This run uses the ASAP7 PDK with modified .lib files. The gates' delay, capacitance and power values were changed, so the results differ from those of the original ASAP7. The other PDK files (.lef, .gds, wire RC) are unchanged.

### src/rtl/lfa_pkg.sv
// Shared definitions for the line-follower-array ADC front end and the line-following stage.
package lfa_pkg;

  localparam int LFA_DATA_W     = 12;
  localparam int ADC_FRAME_BITS = 16;

  localparam logic [2:0] LFA_CH_L = 3'd3;
  localparam logic [2:0] LFA_CH_M = 3'd4;
  localparam logic [2:0] LFA_CH_R = 3'd5;

  localparam int LFA_BLACK_TH = 1200;
  localparam int LFA_WHITE_TH = 700;

  typedef enum logic [1:0] {
    GAP   = 2'd0,
    SHIFT = 2'd1,
    STORE = 2'd2
  } adc_state_e;

  // ADC128S022 control word: two don't-care bits, 3-bit channel address, then zeros.
  function automatic logic [ADC_FRAME_BITS-1:0] adc_ctrl_word(input logic [2:0] addr);
    return {2'b00, addr, 11'b0};
  endfunction

endpackage

### src/rtl/lfa_adc_sampler_sck_gen.sv
// SCLK generator: divides the system clock into an idle-high serial clock with edge strobes.
module adc_sck_gen #(
  parameter int CLK_DIV = 25
) (
  input  logic clk,
  input  logic reset,
  input  logic run,
  output logic sck,
  output logic sck_fall,
  output logic sck_rise
);

  logic [7:0] half;
  logic       term;

  assign term     = (half == 8'(CLK_DIV - 1));
  // Strobes mark the clock on whose edge adc_sck will toggle.
  assign sck_fall = run && term && sck;
  assign sck_rise = run && term && !sck;

  always_ff @(posedge clk) begin
    if (reset || !run) begin
      half <= 8'd0;
      sck  <= 1'b1;
    end else if (term) begin
      half <= 8'd0;
      sck  <= ~sck;
    end else begin
      half <= half + 8'd1;
    end
  end

endmodule

### src/rtl/lfa_adc_sampler.sv
// Round-robin ADC128S022 sampler for the left/middle/right line-follower photodiodes.
module lfa_adc_sampler
  import lfa_pkg::*;
#(
  parameter int         CLK_DIV    = 25,
  parameter int         GAP_CYCLES = 4,
  parameter logic [2:0] CH_LEFT    = LFA_CH_L,
  parameter logic [2:0] CH_MIDDLE  = LFA_CH_M,
  parameter logic [2:0] CH_RIGHT   = LFA_CH_R
) (
  input  logic                  clk_50M,
  input  logic                  reset,
  input  logic                  enable,
  output logic                  adc_cs_n,
  output logic                  adc_sck,
  output logic                  adc_din,
  input  logic                  adc_dout,
  output logic [LFA_DATA_W-1:0] left,
  output logic [LFA_DATA_W-1:0] middle,
  output logic [LFA_DATA_W-1:0] right,
  output logic                  data_valid
);

  localparam logic [3:0] GAP_LAST = 4'(GAP_CYCLES - 1);

  adc_state_e                state;
  logic [3:0]                gap_cnt;
  logic [3:0]                bit_cnt;
  logic [ADC_FRAME_BITS-1:0] ctrl_p0;
  logic [LFA_DATA_W-1:0]     shift_p0;
  logic [2:0]                addr;
  logic [2:0]                prev_addr;
  logic                      prime;
  logic [2:0]                fresh;
  logic [2:0]                hit;
  logic [2:0]                fresh_next;
  logic                      sck_fall;
  logic                      sck_rise;

  function automatic logic [2:0] next_addr(input logic [2:0] a);
    if (a == CH_LEFT)   return CH_MIDDLE;
    if (a == CH_MIDDLE) return CH_RIGHT;
    return CH_LEFT;
  endfunction

  adc_sck_gen #(.CLK_DIV(CLK_DIV)) u_sck_gen (
    .clk      (clk_50M),
    .reset    (reset),
    .run      (state == SHIFT),
    .sck      (adc_sck),
    .sck_fall (sck_fall),
    .sck_rise (sck_rise)
  );

  // The ADC answers one frame late, so the result being stored belongs to prev_addr.
  always_comb begin
    hit = 3'b000;
    if (prev_addr == CH_LEFT)        hit[0] = 1'b1;
    else if (prev_addr == CH_MIDDLE) hit[1] = 1'b1;
    else if (prev_addr == CH_RIGHT)  hit[2] = 1'b1;
    fresh_next = fresh | hit;
  end

  always_ff @(posedge clk_50M) begin
    if (reset) begin
      state      <= GAP;
      gap_cnt    <= 4'd0;
      bit_cnt    <= 4'd0;
      addr       <= CH_LEFT;
      prev_addr  <= CH_LEFT;
      prime      <= 1'b1;
      fresh      <= 3'b000;
      adc_cs_n   <= 1'b1;
      adc_din    <= 1'b0;
      left       <= '0;
      middle     <= '0;
      right      <= '0;
      data_valid <= 1'b0;
    end else begin
      data_valid <= 1'b0;
      case (state)
        GAP: begin
          adc_cs_n <= 1'b1;
          if (gap_cnt != GAP_LAST) begin
            gap_cnt <= gap_cnt + 4'd1;
          end else if (enable) begin
            state    <= SHIFT;
            adc_cs_n <= 1'b0;
            adc_din  <= 1'b0;
            bit_cnt  <= 4'd0;
            ctrl_p0  <= adc_ctrl_word(addr);
          end
        end
        SHIFT: begin
          if (sck_fall) begin
            adc_din <= ctrl_p0[ADC_FRAME_BITS-1];
            ctrl_p0 <= {ctrl_p0[ADC_FRAME_BITS-2:0], 1'b0};
          end
          // Only 12 bits are kept: the ADC's leading-zero nibble shifts out the top.
          if (sck_rise) begin
            shift_p0 <= {shift_p0[LFA_DATA_W-2:0], adc_dout};
            bit_cnt  <= bit_cnt + 4'd1;
            if (bit_cnt == 4'd15) state <= STORE;
          end
        end
        STORE: begin
          adc_cs_n  <= 1'b1;
          gap_cnt   <= 4'd0;
          state     <= GAP;
          addr      <= next_addr(addr);
          prev_addr <= addr;
          if (prime) begin
            prime <= 1'b0;
          end else begin
            if (hit[0]) left   <= shift_p0;
            if (hit[1]) middle <= shift_p0;
            if (hit[2]) right  <= shift_p0;
            if (hit[2] && fresh_next == 3'b111) begin
              data_valid <= 1'b1;
              fresh      <= 3'b000;
            end else begin
              fresh <= fresh_next;
            end
          end
        end
        default: state <= GAP;
      endcase
    end
  end

endmodule

### config.mk
export PLATFORM = asap7
export DESIGN_NAME = lfa_adc_sampler
export DESIGN_NICKNAME = d
export VERILOG_FILES = /design/src/rtl/lfa_pkg.sv /design/src/rtl/lfa_adc_sampler_sck_gen.sv /design/src/rtl/lfa_adc_sampler.sv
export SDC_FILE = /design/constraint.sdc
export NUM_CORES = 1
export LEC_CHECK = 0
export ABC_AREA = 1
export BUFFER_PORTS_ARGS = -buffer_cell BUFx2_ASAP7_75t_R
export CAP_MARGIN = 20
export CELL_PAD_IN_SITES_DETAIL_PLACEMENT = 1
export CELL_PAD_IN_SITES_GLOBAL_PLACEMENT = 2
export CORE_ASPECT_RATIO = 0.6
export CORE_MARGIN = 1.2
export CORE_UTILIZATION = 39
export CORNER = TC
export CTS_CLUSTER_SIZE = 12
export DETAILED_ROUTE_END_ITERATION = 7
export PLACE_DENSITY = 0.84
export SLEW_MARGIN = 40
export SYNTH_ARGS = -nofsm -noshare
export SYNTH_HDL_FRONTEND = slang
export SYNTH_SLANG_ARGS = --single-unit
export TC_NLDM_LIB_FILES = /design/modified/asap7sc7p5t_AO_RVT_TT_nldm_211120.lib /design/modified/asap7sc7p5t_INVBUF_RVT_TT_nldm_220122.lib /design/modified/asap7sc7p5t_OA_RVT_TT_nldm_211120.lib /design/modified/asap7sc7p5t_SIMPLE_RVT_TT_nldm_211120.lib /design/modified/asap7sc7p5t_SEQ_RVT_TT_nldm_220123.lib
### constraint.sdc
# times in ps, capacitances in fF
create_clock -name clk_50M -period 461 [get_ports clk_50M]
set_clock_uncertainty 15 [all_clocks]
set_input_delay 23.05 -clock clk_50M [delete_from_list [all_inputs] [get_ports clk_50M]]
set_output_delay 23.05 -clock clk_50M [all_outputs]
set_load 0.5 [all_outputs]
### asap7_excerpts/config.mk
# From asap7/config.mk (excerpt)
# The design's config.mk overrides what is set with ?=.
export DONT_USE_CELLS          = *x1p*_ASAP7* *xp*_ASAP7*
export DONT_USE_CELLS          += SDF* ICG*
export PLACE_DENSITY ?= 0.60
export MIN_ROUTING_LAYER       ?= M2
export MIN_CLK_ROUTING_LAYER   ?= M4
export MAX_ROUTING_LAYER       ?= M7
### asap7_excerpts/tech.lef
# From asap7/lef/asap7_tech_1x_201209.lef (excerpt)
LAYER M1
  TYPE ROUTING ;
  DIRECTION VERTICAL ;
  PITCH 0.036 ;
  WIDTH 0.018 ;
END M1
LAYER M2
  TYPE ROUTING ;
  DIRECTION HORIZONTAL ;
  WIDTH 0.018 ;
  PITCH 0.045 0.036 ;
END M2
LAYER M3
  TYPE ROUTING ;
  DIRECTION VERTICAL ;
  PITCH 0.036 ;
  WIDTH 0.018 ;
END M3
LAYER M4
  TYPE ROUTING ;
  DIRECTION HORIZONTAL ;
  PITCH 0.048 ;
  WIDTH 0.024 ;
END M4
LAYER M5
  TYPE ROUTING ;
  DIRECTION VERTICAL ;
  PITCH 0.048 ;
  WIDTH 0.024 ;
END M5
LAYER M6
  TYPE ROUTING ;
  DIRECTION HORIZONTAL ;
  PITCH 0.064 ;
  WIDTH 0.032 ;
END M6
LAYER M7
  TYPE ROUTING ;
  DIRECTION VERTICAL ;
  PITCH 0.064 ;
  WIDTH 0.032 ;
  TYPE ROUTING ;
  DIRECTION VERTICAL ;
END M7
# From asap7/lef/asap7sc7p5t_28_R_1x_220121a.lef (excerpt)
SITE asap7sc7p5t
  CLASS CORE ;
  SIZE 0.054 BY 0.270 ;
END asap7sc7p5t
### asap7_excerpts/setRC.tcl
# From asap7/setRC.tcl (excerpt)
# Resistance in kohm and capacitance in fF, per um of wire. Final timing uses extracted values instead.
set_layer_rc -layer M2 -resistance 4.62311E-02 -capacitance 1.84542E-01
set_layer_rc -layer M3 -resistance 3.63251E-02 -capacitance 1.53955E-01
set_layer_rc -layer M4 -resistance 2.03083E-02 -capacitance 1.89434E-01
set_layer_rc -layer M5 -resistance 1.93005E-02 -capacitance 1.71593E-01
set_layer_rc -layer M6 -resistance 1.18619E-02 -capacitance 1.76146E-01
set_layer_rc -layer M7 -resistance 1.25311E-02 -capacitance 1.47030E-01
set_wire_rc -signal -resistance 3.23151E-02 -capacitance 1.73323E-01
set_wire_rc -clock -resistance 5.13971E-02 -capacitance 1.44549E-01
### asap7_excerpts/modified/cells.lib
/* modified .lib (not the original values) */
/* Excerpt of the modified library that the flow read. Cells: for some kinds of gate, the type with
   the most instances after synthesis. Some cells of the worst setup path after layout are included.
   Some of that path's arcs have their delay table, with only the index points near the path's slews
   and loads. Further tables are examples, with their first few index points only. Units and nominal
   conditions, the same in each file, are given once. Other cells, attributes and tables are
   omitted. */
/* /design/modified/asap7sc7p5t_AO_RVT_TT_nldm_211120.lib (modified) */
library (asap7sc7p5t_AO_RVT_TT_nldm_211120) {
  delay_model : table_lookup;
  capacitive_load_unit (1,ff);
  leakage_power_unit : "1pW";
  time_unit : "1ps";
  voltage_unit : "1V";
  input_threshold_pct_fall : 50;
  input_threshold_pct_rise : 50;
  nom_voltage : 0.7;
  output_threshold_pct_fall : 50;
  output_threshold_pct_rise : 50;
  slew_lower_threshold_pct_fall : 10;
  slew_lower_threshold_pct_rise : 10;
  slew_upper_threshold_pct_fall : 90;
  slew_upper_threshold_pct_rise : 90;
  lu_table_template (delay_template_7x7_x1) {
    variable_1 : input_net_transition;
    variable_2 : total_output_net_capacitance;
  }
  power_lut_template (power_template_7x7_x1) {
    variable_1 : input_transition_time;
    variable_2 : total_output_net_capacitance;
  }
  cell (AOI211x1_ASAP7_75t_R) {
    area : 0.17496;
    leakage_power () {
      value : 79.0846;
    }
    pin (Y) {
      direction : output;
      function : "(!A1 * !B * !C) + (!A2 * !B * !C)";
      max_capacitance : 46.08;
      timing () {
        related_pin : "A1";
        timing_sense : negative_unate;
        timing_type : combinational;
        cell_rise (delay_template_7x7_x1) {
          index_1 ("5, 10");
          index_2 ("0.72, 1.44, 2.88");
          values ( \
            "19.7948, 26.0473, 38.4828", \
            "21.7363, 28.0056, 40.4633" \
          );
        }
      }
      internal_power () {
        related_pin : "C";
        when : "(!A1 * !A2 * !B)";
        rise_power (power_template_7x7_x1) {
          index_1 ("5, 10");
          index_2 ("0.72, 1.44");
          values ( \
            "0.24415, 0.247355", \
            "0.238179, 0.241271" \
          );
        }
      }
    }
    pin (A1) {
      direction : input;
      capacitance : 1.0349;
    }
    pin (A2) {
      direction : input;
      capacitance : 1.14037;
    }
    pin (B) {
      direction : input;
      capacitance : 1.10965;
    }
    pin (C) {
      direction : input;
      capacitance : 1.21488;
    }
  }
}
/* /design/modified/asap7sc7p5t_INVBUF_RVT_TT_nldm_220122.lib (modified) */
library (asap7sc7p5t_INVBUF_RVT_TT_nldm_211120) {
  lu_table_template (delay_template_7x7_x1) {
    variable_1 : input_net_transition;
    variable_2 : total_output_net_capacitance;
  }
  cell (BUFx3_ASAP7_75t_R) {
    area : 0.08748;
    pin (Y) {
      direction : output;
      function : "A";
      max_capacitance : 92.16;
      timing () {
        related_pin : "A";
        timing_sense : positive_unate;
        timing_type : combinational;
        cell_fall (delay_template_7x7_x1) {
          index_1 ("40, 80");
          index_2 ("2.88, 5.76");
          values ( \
            "49.5033, 55.757", \
            "63.6783, 70.2968" \
          );
        }
      }
    }
    pin (A) {
      direction : input;
      capacitance : 0.692549;
    }
  }
  cell (BUFx6f_ASAP7_75t_R) {
    area : 0.1458;
    leakage_power () {
      value : 507.497;
    }
    pin (Y) {
      direction : output;
      function : "A";
      max_capacitance : 184.32;
    }
    pin (A) {
      direction : input;
      capacitance : 1.32316;
    }
  }
  cell (INVx1_ASAP7_75t_R) {
    area : 0.04374;
    leakage_power () {
      value : 49.624;
    }
    pin (Y) {
      direction : output;
      function : "!A";
      max_capacitance : 46.08;
      timing () {
        related_pin : "A";
        timing_sense : negative_unate;
        timing_type : combinational;
        cell_rise (delay_template_7x7_x1) {
          index_1 ("40, 80, 160");
          index_2 ("0.72, 1.44, 2.88");
          values ( \
            "26.5159, 34.9806, 47.719", \
            "35.6316, 47.5284, 65.4718", \
            "48.2752, 64.7349, 89.6731" \
          );
        }
      }
    }
    pin (A) {
      direction : input;
      capacitance : 0.588932;
    }
  }
}
/* /design/modified/asap7sc7p5t_OA_RVT_TT_nldm_211120.lib (modified) */
library (asap7sc7p5t_OA_RVT_TT_nldm_211120) {
  lu_table_template (delay_template_7x7_x1) {
    variable_1 : input_net_transition;
    variable_2 : total_output_net_capacitance;
  }
  cell (OA21x2_ASAP7_75t_R) {
    area : 0.10206;
    leakage_power () {
      value : 126.254;
    }
    pin (Y) {
      direction : output;
      function : "(A1 * B) + (A2 * B)";
      max_capacitance : 92.16;
      timing () {
        related_pin : "A2";
        timing_sense : positive_unate;
        timing_type : combinational;
        cell_rise (delay_template_7x7_x1) {
          index_1 ("40, 80, 160");
          index_2 ("1.44, 2.88, 5.76");
          values ( \
            "50.2555, 56.4566, 67.0182", \
            "61.9111, 68.1594, 78.806", \
            "77.5472, 84.1431, 94.9953" \
          );
        }
      }
    }
    pin (A1) {
      direction : input;
      capacitance : 0.482575;
    }
    pin (A2) {
      direction : input;
      capacitance : 0.508855;
    }
    pin (B) {
      direction : input;
      capacitance : 0.498209;
    }
  }
}
/* /design/modified/asap7sc7p5t_SIMPLE_RVT_TT_nldm_211120.lib (modified) */
library (asap7sc7p5t_SIMPLE_RVT_TT_nldm_211120) {
  lu_table_template (delay_template_7x7_x1) {
    variable_1 : input_net_transition;
    variable_2 : total_output_net_capacitance;
  }
  power_lut_template (power_template_7x7_x1) {
    variable_1 : input_transition_time;
    variable_2 : total_output_net_capacitance;
  }
  cell (AND2x2_ASAP7_75t_R) {
    area : 0.08748;
    leakage_power () {
      value : 115.335;
    }
    pin (Y) {
      direction : output;
      function : "(A * B)";
      max_capacitance : 92.16;
      timing () {
        related_pin : "A";
        timing_sense : positive_unate;
        timing_type : combinational;
        cell_rise (delay_template_7x7_x1) {
          index_1 ("5, 10");
          index_2 ("1.44, 2.88, 5.76");
          values ( \
            "23.5459, 27.8878, 35.4313", \
            "25.0136, 29.3424, 36.915" \
          );
        }
      }
    }
    pin (A) {
      direction : input;
      capacitance : 0.420494;
    }
    pin (B) {
      direction : input;
      capacitance : 0.4579;
    }
  }
  cell (NAND2x1_ASAP7_75t_R) {
    area : 0.08748;
    leakage_power () {
      value : 92.1479;
    }
    pin (Y) {
      direction : output;
      function : "(!A) + (!B)";
      max_capacitance : 46.08;
      timing () {
        related_pin : "A";
        timing_sense : negative_unate;
        timing_type : combinational;
        cell_rise (delay_template_7x7_x1) {
          index_1 ("5, 10, 20");
          index_2 ("0.72, 1.44, 2.88");
          values ( \
            "9.85825, 12.6742, 18.1667", \
            "11.4879, 14.3963, 19.8704", \
            "14.9632, 17.8168, 23.3587" \
          );
        }
      }
    }
    pin (A) {
      direction : input;
      capacitance : 0.910968;
    }
    pin (B) {
      direction : input;
      capacitance : 0.911105;
    }
  }
  cell (NOR2x1_ASAP7_75t_R) {
    area : 0.08748;
    leakage_power () {
      value : 103.399;
    }
    pin (Y) {
      direction : output;
      function : "(!A * !B)";
      max_capacitance : 46.08;
      timing () {
        related_pin : "B";
        timing_sense : negative_unate;
        timing_type : combinational;
        cell_rise (delay_template_7x7_x1) {
          index_1 ("10, 20, 40");
          index_2 ("1.44, 2.88");
          values ( \
            "12.3475, 17.8212", \
            "15.3504, 20.9743", \
            "19.8015, 27.0248" \
          );
        }
        cell_fall (delay_template_7x7_x1) {
          index_1 ("20, 40");
          index_2 ("5.76, 11.52");
          values ( \
            "28.42, 46.5783", \
            "35.302, 53.4163" \
          );
        }
      }
      internal_power () {
        related_pin : "B";
        rise_power (power_template_7x7_x1) {
          index_1 ("5, 10, 20");
          index_2 ("0.72, 1.44, 2.88");
          values ( \
            "0.31019, 0.316269, 0.320638", \
            "0.300356, 0.30971, 0.312305", \
            "0.293604, 0.298588, 0.304126" \
          );
        }
      }
    }
    pin (A) {
      direction : input;
      capacitance : 0.981333;
    }
    pin (B) {
      direction : input;
      capacitance : 0.996836;
    }
  }
  cell (OR3x1_ASAP7_75t_R) {
    area : 0.08748;
    leakage_power () {
      value : 79.0292;
    }
    pin (Y) {
      direction : output;
      function : "(A) + (B) + (C)";
      max_capacitance : 46.08;
      timing () {
        related_pin : "A";
        timing_sense : positive_unate;
        timing_type : combinational;
        cell_rise (delay_template_7x7_x1) {
          index_1 ("5, 10");
          index_2 ("0.72, 1.44");
          values ( \
            "13.7038, 16.8559", \
            "15.4298, 18.5759" \
          );
        }
      }
    }
    pin (A) {
      direction : input;
      capacitance : 0.550103;
    }
    pin (B) {
      direction : input;
      capacitance : 0.514348;
    }
    pin (C) {
      direction : input;
      capacitance : 0.514614;
    }
  }
  cell (XOR2x2_ASAP7_75t_R) {
    area : 0.16038;
    leakage_power () {
      value : 346.978;
    }
    pin (Y) {
      direction : output;
      function : "(A * !B) + (!A * B)";
      max_capacitance : 92.16;
      timing () {
        related_pin : "A";
        timing_sense : positive_unate;
        timing_type : combinational;
        when : "!B";
        cell_rise (delay_template_7x7_x1) {
          index_1 ("5, 10");
          index_2 ("1.44, 2.88, 5.76");
          values ( \
            "21.5015, 25.1481, 31.3977", \
            "22.6275, 26.2716, 32.5211" \
          );
        }
      }
    }
    pin (A) {
      direction : input;
      capacitance : 1.13263;
    }
    pin (B) {
      direction : input;
      capacitance : 1.1956;
    }
  }
}
/* /design/modified/asap7sc7p5t_SEQ_RVT_TT_nldm_220123.lib (modified) */
library (asap7sc7p5t_SEQ_RVT_TT_nldm_220123) {
  lu_table_template (delay_template_7x7) {
    variable_1 : input_net_transition;
    variable_2 : total_output_net_capacitance;
  }
  power_lut_template (passive_power_template_7x1) {
    variable_1 : input_transition_time;
  }
  cell (DFFHQNx1_ASAP7_75t_R) {
    area : 0.2916;
    leakage_power () {
      value : 346.903;
    }
    pin (QN) {
      direction : output;
      function : "IQN";
      max_capacitance : 46.08;
      timing () {
        related_pin : "CLK";
        timing_sense : non_unate;
        timing_type : rising_edge;
        cell_rise (delay_template_7x7) {
          index_1 ("40, 80");
          index_2 ("5.76, 11.52");
          values ( \
            "136.773, 175.555", \
            "148.97, 187.744" \
          );
        }
      }
    }
    pin (CLK) {
      direction : input;
      capacitance : 0.465241;
      internal_power () {
        when : "(!D * !QN)";
        fall_power (passive_power_template_7x1) {
          index_1 ("5, 10");
          values ( \
            "0.941093, 0.935464" \
          );
        }
      }
    }
    pin (D) {
      direction : input;
      capacitance : 0.547646;
    }
    ff (IQN,IQNN) {
      clocked_on : "CLK";
      next_state : "!D";
    }
  }
}
# results with the modified .lib
## Yosys cells after proc, flatten, opt, wreduce, memory -nomap -nowiden

Cells that the tools add are included.

| word-level totals | value |
|---|---|
| register bits after elaboration | 96 |
| bits of input ports | 4 |
| output and inout bits | 40 |
| word-level logic and storage cells | 104 |

| operators by class | value |
|---|---|
| $add $sub $neg | 3 |
| equality and inequality tests | 17 |
| multiplexer cells | 40 |
| bitwise logic cells | 5 |
| reduce and logical (&&, ||, !) cells | 22 |

Operator list:

| kind | count |
|---|---|
| 16-bit 2-to-1 mux | 3 |
| 16-bit case mux with 2 select lines | 1 |
| 1-bit 2-to-1 mux | 17 |
| 4-bit 2-to-1 mux | 4 |
| 4-bit case mux with 2 select lines | 2 |
| 3-bit 2-to-1 mux | 5 |
| 3-bit == test, second input constant | 4 |
| 2-bit inequality test, second input constant | 6 |
| 3-bit AND reduction | 4 |
| 4-bit AND reduction | 3 |
| 2-bit 2-to-1 mux | 5 |
| 4-bit by 1-bit adder with 4-bit output, second input constant | 2 |
| 8-bit by 1-bit adder with 8-bit output, second input constant | 1 |
| 8-bit by 5-bit == test with 1-bit output, second input constant | 1 |
| 3-bit by 2-bit == test with 1-bit output, second input constant | 2 |
| 5-bit AND reduction | 1 |
| 4-bit == test, second input constant | 1 |
| 1-bit logical AND | 4 |
| 4-bit by 2-bit inequality test with 1-bit output, second input constant | 1 |
| 1-bit inverter | 4 |
| 1-bit case mux with 2 select lines | 2 |
| 2-bit case mux with 2 select lines | 1 |
| 2-bit AND reduction | 2 |
| 2-bit nonzero test | 2 |
| 8 further kinds | 9 |

## Logic depth before layout (Yosys ltp)

| logic depth | value |
|---|---|
| word-level depth | 9 |
| mapped depth | 11 |
| depth with buffers taken out | 10 |

## Hierarchy

Synthesis repeated with hierarchy kept, for this count alone.

| unflattened totals | value |
|---|---|
| cell total of the unflattened synthesis | 496 |
| area, all modules | 63.394 µm² |

Modules (own cells, without submodules):

| module | instances | cells each | area an instance (µm²) | seq. area each (µm²) |
|---|---|---|---|---|
| lfa_adc_sampler | 1 | 444 | 55.812 | 21.870 |
| adc_sck_gen | 1 | 52 | 7.582 | 2.624 |

## Least setup slack after synthesis

No wires, ideal clock.

| path | value |
|---|---|
| path type | register to register |
| from | reg state[1] |
| to | reg middle[11] |
| library setup time | 34.4 ps |
| data arrival time | 337.8 ps |
| required time | 411.6 ps |
| setup slack | 73.7 ps |
| stages on the path, launching flop included | 6 |
| path buffers | 1 |
| clock period less this slack | 387.3 ps |
| path through | DFFHQNx1 INVx3 AND3x4 NAND2x2 BUFx3 OA21x2 |

| on the way | value |
|---|---|
| longest elaborated chain between the ends | 2 |

RTL lines:

| item | line | RTL |
|---|---|---|
| start, declared | lfa_adc_sampler.sv:26 | `adc_state_e state;` |
| start signal, assigned | lfa_adc_sampler.sv:66 | `state <= GAP;` |
| start signal, assigned | lfa_adc_sampler.sv:87 | `state <= SHIFT;` |
| start signal, assigned | lfa_adc_sampler.sv:103 | `if (bit_cnt == 4'd15) state <= STORE;` |
| 2-bit == test | lfa_adc_sampler.sv:81 | `case (state)` |
| 3-bit AND reduction (no source line) | n/a |  |
| end signal, assigned | lfa_adc_sampler.sv:116 | `if (hit[1]) middle <= shift_p0;` |
| end, declared | lfa_adc_sampler.sv:19 | `output logic [LFA_DATA_W-1:0] middle,` |

Every way passes these cells.
A chain may end at the register's enable or synchronous reset.

## Final worst setup path

| path | value |
|---|---|
| from | reg state[0] |
| to | reg addr[0] |

| on the way | value |
|---|---|
| longest elaborated chain between the ends | 1 |

RTL lines:

| item | line | RTL |
|---|---|---|
| 2-bit == test | lfa_adc_sampler.sv:81 |  |
| end signal, assigned | lfa_adc_sampler.sv:110 | `addr <= next_addr(addr);` |
| end, declared | lfa_adc_sampler.sv:31 | `logic [2:0] addr;` |

Every way passes these cells.

## Cells and area after synthesis, for the excerpt's cell types

Cells by type:

| cell type | count | total area (µm²) |
|---|---|---|
| DFFHQNx1 | 84 | 24.494 |
| INVx1 | 80 | 3.499 |
| NOR2x1 | 66 | 5.774 |
| NAND2x1 | 54 | 4.724 |
| AOI211x1 | 34 | 5.949 |
| OA21x2 | 16 | 1.633 |
| OR3x1 | 13 | 1.137 |
| AND2x2 | 10 | 0.875 |
| BUFx6f | 5 | 0.729 |
| BUFx3 | 4 | 0.350 |
| XOR2x2 | 1 | 0.160 |
| types not in the excerpt (22) | 70 | 8.865 |
| total | 437 | 58.189 |

## Slew, load and delay along the final worst setup path

Loads are pin plus wire capacitance. Wire resistance can move a delay away from a plain table lookup.

| launch | value |
|---|---|
| path type | register to register |
| clock arrival at the launching flip-flop | 113.1 ps |

Arc by arc:

| cell type | arc | edge in and out | input wire delay (ps) | input transition (ps) | load (fF) | cell delay (ps) |
|---|---|---|---|---|---|---|
| DFFHQNx1 | CLK -> QN | rise -> rise | 0.0 | 44.1 | 9.93 | 165.8 |
| INVx8 | A -> Y | rise -> fall | 0.6 | 163.3 | 2.76 | 29.1 |
| BUFx3 | A -> Y | fall -> fall | 0.2 | 41.6 | 5.75 | 56.0 |
| NOR2x1 | B -> Y | fall -> rise | 0.3 | 30.3 | 2.58 | 22.7 |
| NOR2x1 | B -> Y | rise -> fall | 0.1 | 38.5 | 6.85 | 37.7 |
| INVx1 | A -> Y | fall -> rise | 1.0 | 56.6 | 1.75 | 43.3 |
| OA21x2 | A2 -> Y | rise -> rise | 0.1 | 50.6 | 0.60 | 49.7 |

| end of the path | value |
|---|---|
| data arrival time | 519.9 ps |
| required time | 538.6 ps |
| setup slack | 18.7 ps |

# results with the modified .lib
==> run_results.csv <==
group,metric,value,unit
outcome,status,"complete, no violations",
placed_design,gp_congestion,0.543,
timing,slew_headroom,49.0,%
timing,whs,3.26,ps
critical_path,arrival,520,ps
critical_path,critPathTopFamily,"flip-flops",
global_routing,grt_first_pass_wirelength,1680,um
clock_tree,cts_repair_resize_count,0,
timing,finalSetupViolations,0,
power,p_per_area,8910,mW/mm2
critical_path,cp-start-kind,"flop",
logic_synthesis,synthesis.nets,441,
run,maxCapViolations,0,
drt,drt-m2-wl,541,um
critical_path,critical-path-slowest-cell,"DFFHQNx1",
global_routing,grt_max_degree,26,
clock_tree,numClockSinks,84,
floorplanning,core_region_area,144,um2
logic_synthesis,ys_async_sr_fraction,0,%
clock_tree,insertion_delay,115,ps
floorplanning,row_count,34,
clock_tree,cts_buffer_depth,2,
critical_path,slowest_delay,166,ps
drt,num_vias,3524,
floorplanning,die_y,11.9,um
floorplanning,die_area,216,um2
timing,final_max_slew_viol_count,0,
logic_synthesis,synth_top_area_cell,"DFFHQNx1",
timing,finalHoldViolCount,0,
drt,vias_per_cell,6.22,
logic_synthesis,yosys.area.top_type_share,42.1,%
logic_synthesis,syn_avg_cell_area,0.133,um2
logic_synthesis,synth_commonest_cells,"DFFHQNx1, INVx1, NOR2x1, NAND2x1, AOI211x1",
hold_path,hold_path.class,"in -> reg",
critical_path,crit_type,"reg -> reg",
global_routing,grtUsageTotal,6.13,%
drt,totalWireLength,1040,um
logic_synthesis,yosysSeqAreaShare,42.1,%
clock_tree,cts_setup_buffers,0,
power,p_clk_share,29.7,%
logic_synthesis,synth.area.top_cells,"DFFHQNx1, AOI211x1, NOR2x1",
floorplanning,die_x,18.2,um
placed_design,place.port_buffers,43,
drt,m3WireLength,408,um
power,p_sw_share,19.0,%
global_routing,grt-ovfl-total,0,
drt,wire_per_inst,1.83,um
drt,drc,0,
drt,drtIter0Drc,66,
critical_path,crit_top_cell,"NOR2x1",
global_routing,grt_pass1_vias,3428,
power,combPwrFrac,6.7,%
logic_synthesis,ys.flop_type,"DFFHQNx1",
clock_tree,clk_pin_slew,46,ps
floorplanning,boundaryPins,44,
logic_synthesis,syn_area,58.2,um2
layout,syn_to_final_growth,12.1,%
clock_tree,cts_tree,"done",
floorplanning,start_util,40.3,%
power,leakagePower,69.0,nW
timing,setup_tns,0,ps
layout,drive_above_1_share,25.3,%
drt,dr_wl_m4,51,um
clock_tree,cts_max_level,3,
critical_path,end_kind,"flop",
logic_synthesis,synth-seq-cells,84,
logic_synthesis,yosys_warnings,1,
drt,drt_pass1_iterations,3,
layout,diodes,0,
critical_path,path_max_fanout,8,
power,pwr-share-seq,63.6,%
layout,final_nets,498,
timing,fmax,2260,MHz
timing,period_share,95.9,%
power,intPower,0.000470,W
logic_synthesis,yosysMostFrequentCell,"DFFHQNx1",
critical_path,rrSetupSlack,19,ps
clock_tree,cts_root_buffer,"BUFx4",
critical_path,worstPathCellList,"INVx8, BUFx3, NOR2x1, NOR2x1, INVx1, OA21x2",
timing,rsz0062_at_grt,"false",
drt,postRouteAntennaNets,0,
logic_synthesis,synthCells,437,
clock_tree,cts_buffers,9,
timing,worst_pin_slew,163,ps
critical_path,cp.buffers_inverters,3,
timing,fin_crit,442,ps
power,switching_power,0.000110,W
critical_path,required,539,ps
logic_synthesis,synth_cell_type_count,33,
placed_design,hpwl,785,um
power,peakVddDrop,2.65,mV
## power by group through the flow
stage                     clock network, W  logic (W)  registers, W
final                             0.000173  0.0000388      0.000369
after global routing              0.000182  0.0000410      0.000370
after CTS                         0.000175  0.0000391      0.000369
after detailed placement                 0  0.0000367      0.000386
after global placement                   0  0.0000347      0.000386
after floorplan                          0  0.0000323      0.000384
## worst reg2reg max path, stage by stage (launching register included)
cell and delay [ps]:
DFFHQNx1 166, INVx8 30, BUFx3 56, NOR2x1 23, NOR2x1 38, INVx1 44
OA21x2 50
## stage by stage
step / util [%] / worst slack (ps) / total power (W) / cells / area (um2)
floorplan: - / 73.7 / 0.000417 / 437 / 58.2
global placement: 43.1 / 39.0 / 0.000420 / 540 / 62.1
detailed placement: 43.3 / 23.7 / 0.000423 / 542 / 62.5
CTS: 45.2 / 17.7 / 0.000583 / 567 / 65.2
global route: 45.2 / 0.404 / 0.000594 / 567 / 65.2
finish: 45.2 / 18.7 / 0.000581 / 567 / 65.2
## final timing paths
path | start | endpoint | depth (start not counted)
max | state[0] | addr[0] | 6
min | adc_dout | shift_p0[0] | 5
min reg2reg | addr[2] | addr[2] | 1
max reg2reg | state[0] | addr[0] | 6
## registers in the layout, indices dropped and copies added, names as in the netlist
| register | cells |
|---|---|
| adc_cs_n | 1 |
| adc_din | 1 |
| addr | 3 |
| bit_cnt | 4 |
| ctrl_p0 | 5 |
| data_valid | 1 |
| fresh | 2 |
| gap_cnt | 4 |
| left | 12 |
| middle | 12 |
| prev_addr | 3 |
| prime | 1 |
| right | 12 |
| shift_p0 | 12 |
| state | 2 |
| u_sck_gen.half | 8 |
| u_sck_gen.sck | 1 |
## placed cells by master, fill, tap and decap left out, types with 4 or more instances in the layout
cell and n:
AND3x1 9, NOR2x2 11, DFFHQNx1 84, NAND3x1 10
AO21x1 6, BUFx3 6, OAI21x1 6, BUFx4 9
OR3x1 13, AOI211x1 34, NAND2x1 54, OA21x2 16
AND2x2 10, NOR2x1 66, INVx3 4, INVx1 80
BUFx2 51
## logic make-up (layout without fill, tap and decap cells)
kind of cell / after synthesis / in the layout / share of synthesized area, %
AND/OR/NAND/NOR: 183 / 183 / 30.9
XOR/XNOR: 1 / 1 / 0.276
flip-flops: 84 / 84 / 42.1
buffers and inverters: 101 / 163 / 10.2
AO/OA/AOI/OAI: 68 / 68 / 16.5
## layout make-up
class	count	area, um2
clock buffer	9	0.919
clock inverter	7	1.12
fill	928	79.0
inverter	86	3.98
multi-input combinational	252	27.8
sequential	84	24.5
tap	68	1.98
timing repair buffer	61	4.94
## routing by layer
metal | global-route usage [%] | part of all wire [%]
M5 | 1.36 | 3.4
M4 | 2.07 | 4.9
M2 | 16.8 | 52
M7 | 0 | 0
M6 | 0 | 0
M3 | 9.94 | 39
## timing repair
action,4_1_cts,5_1_grt
hold buffers,9,0
setup endpoints to repair,0,0
hold endpoints to repair,39,0
No activity file was read; power rests on OpenSTA's default activity.
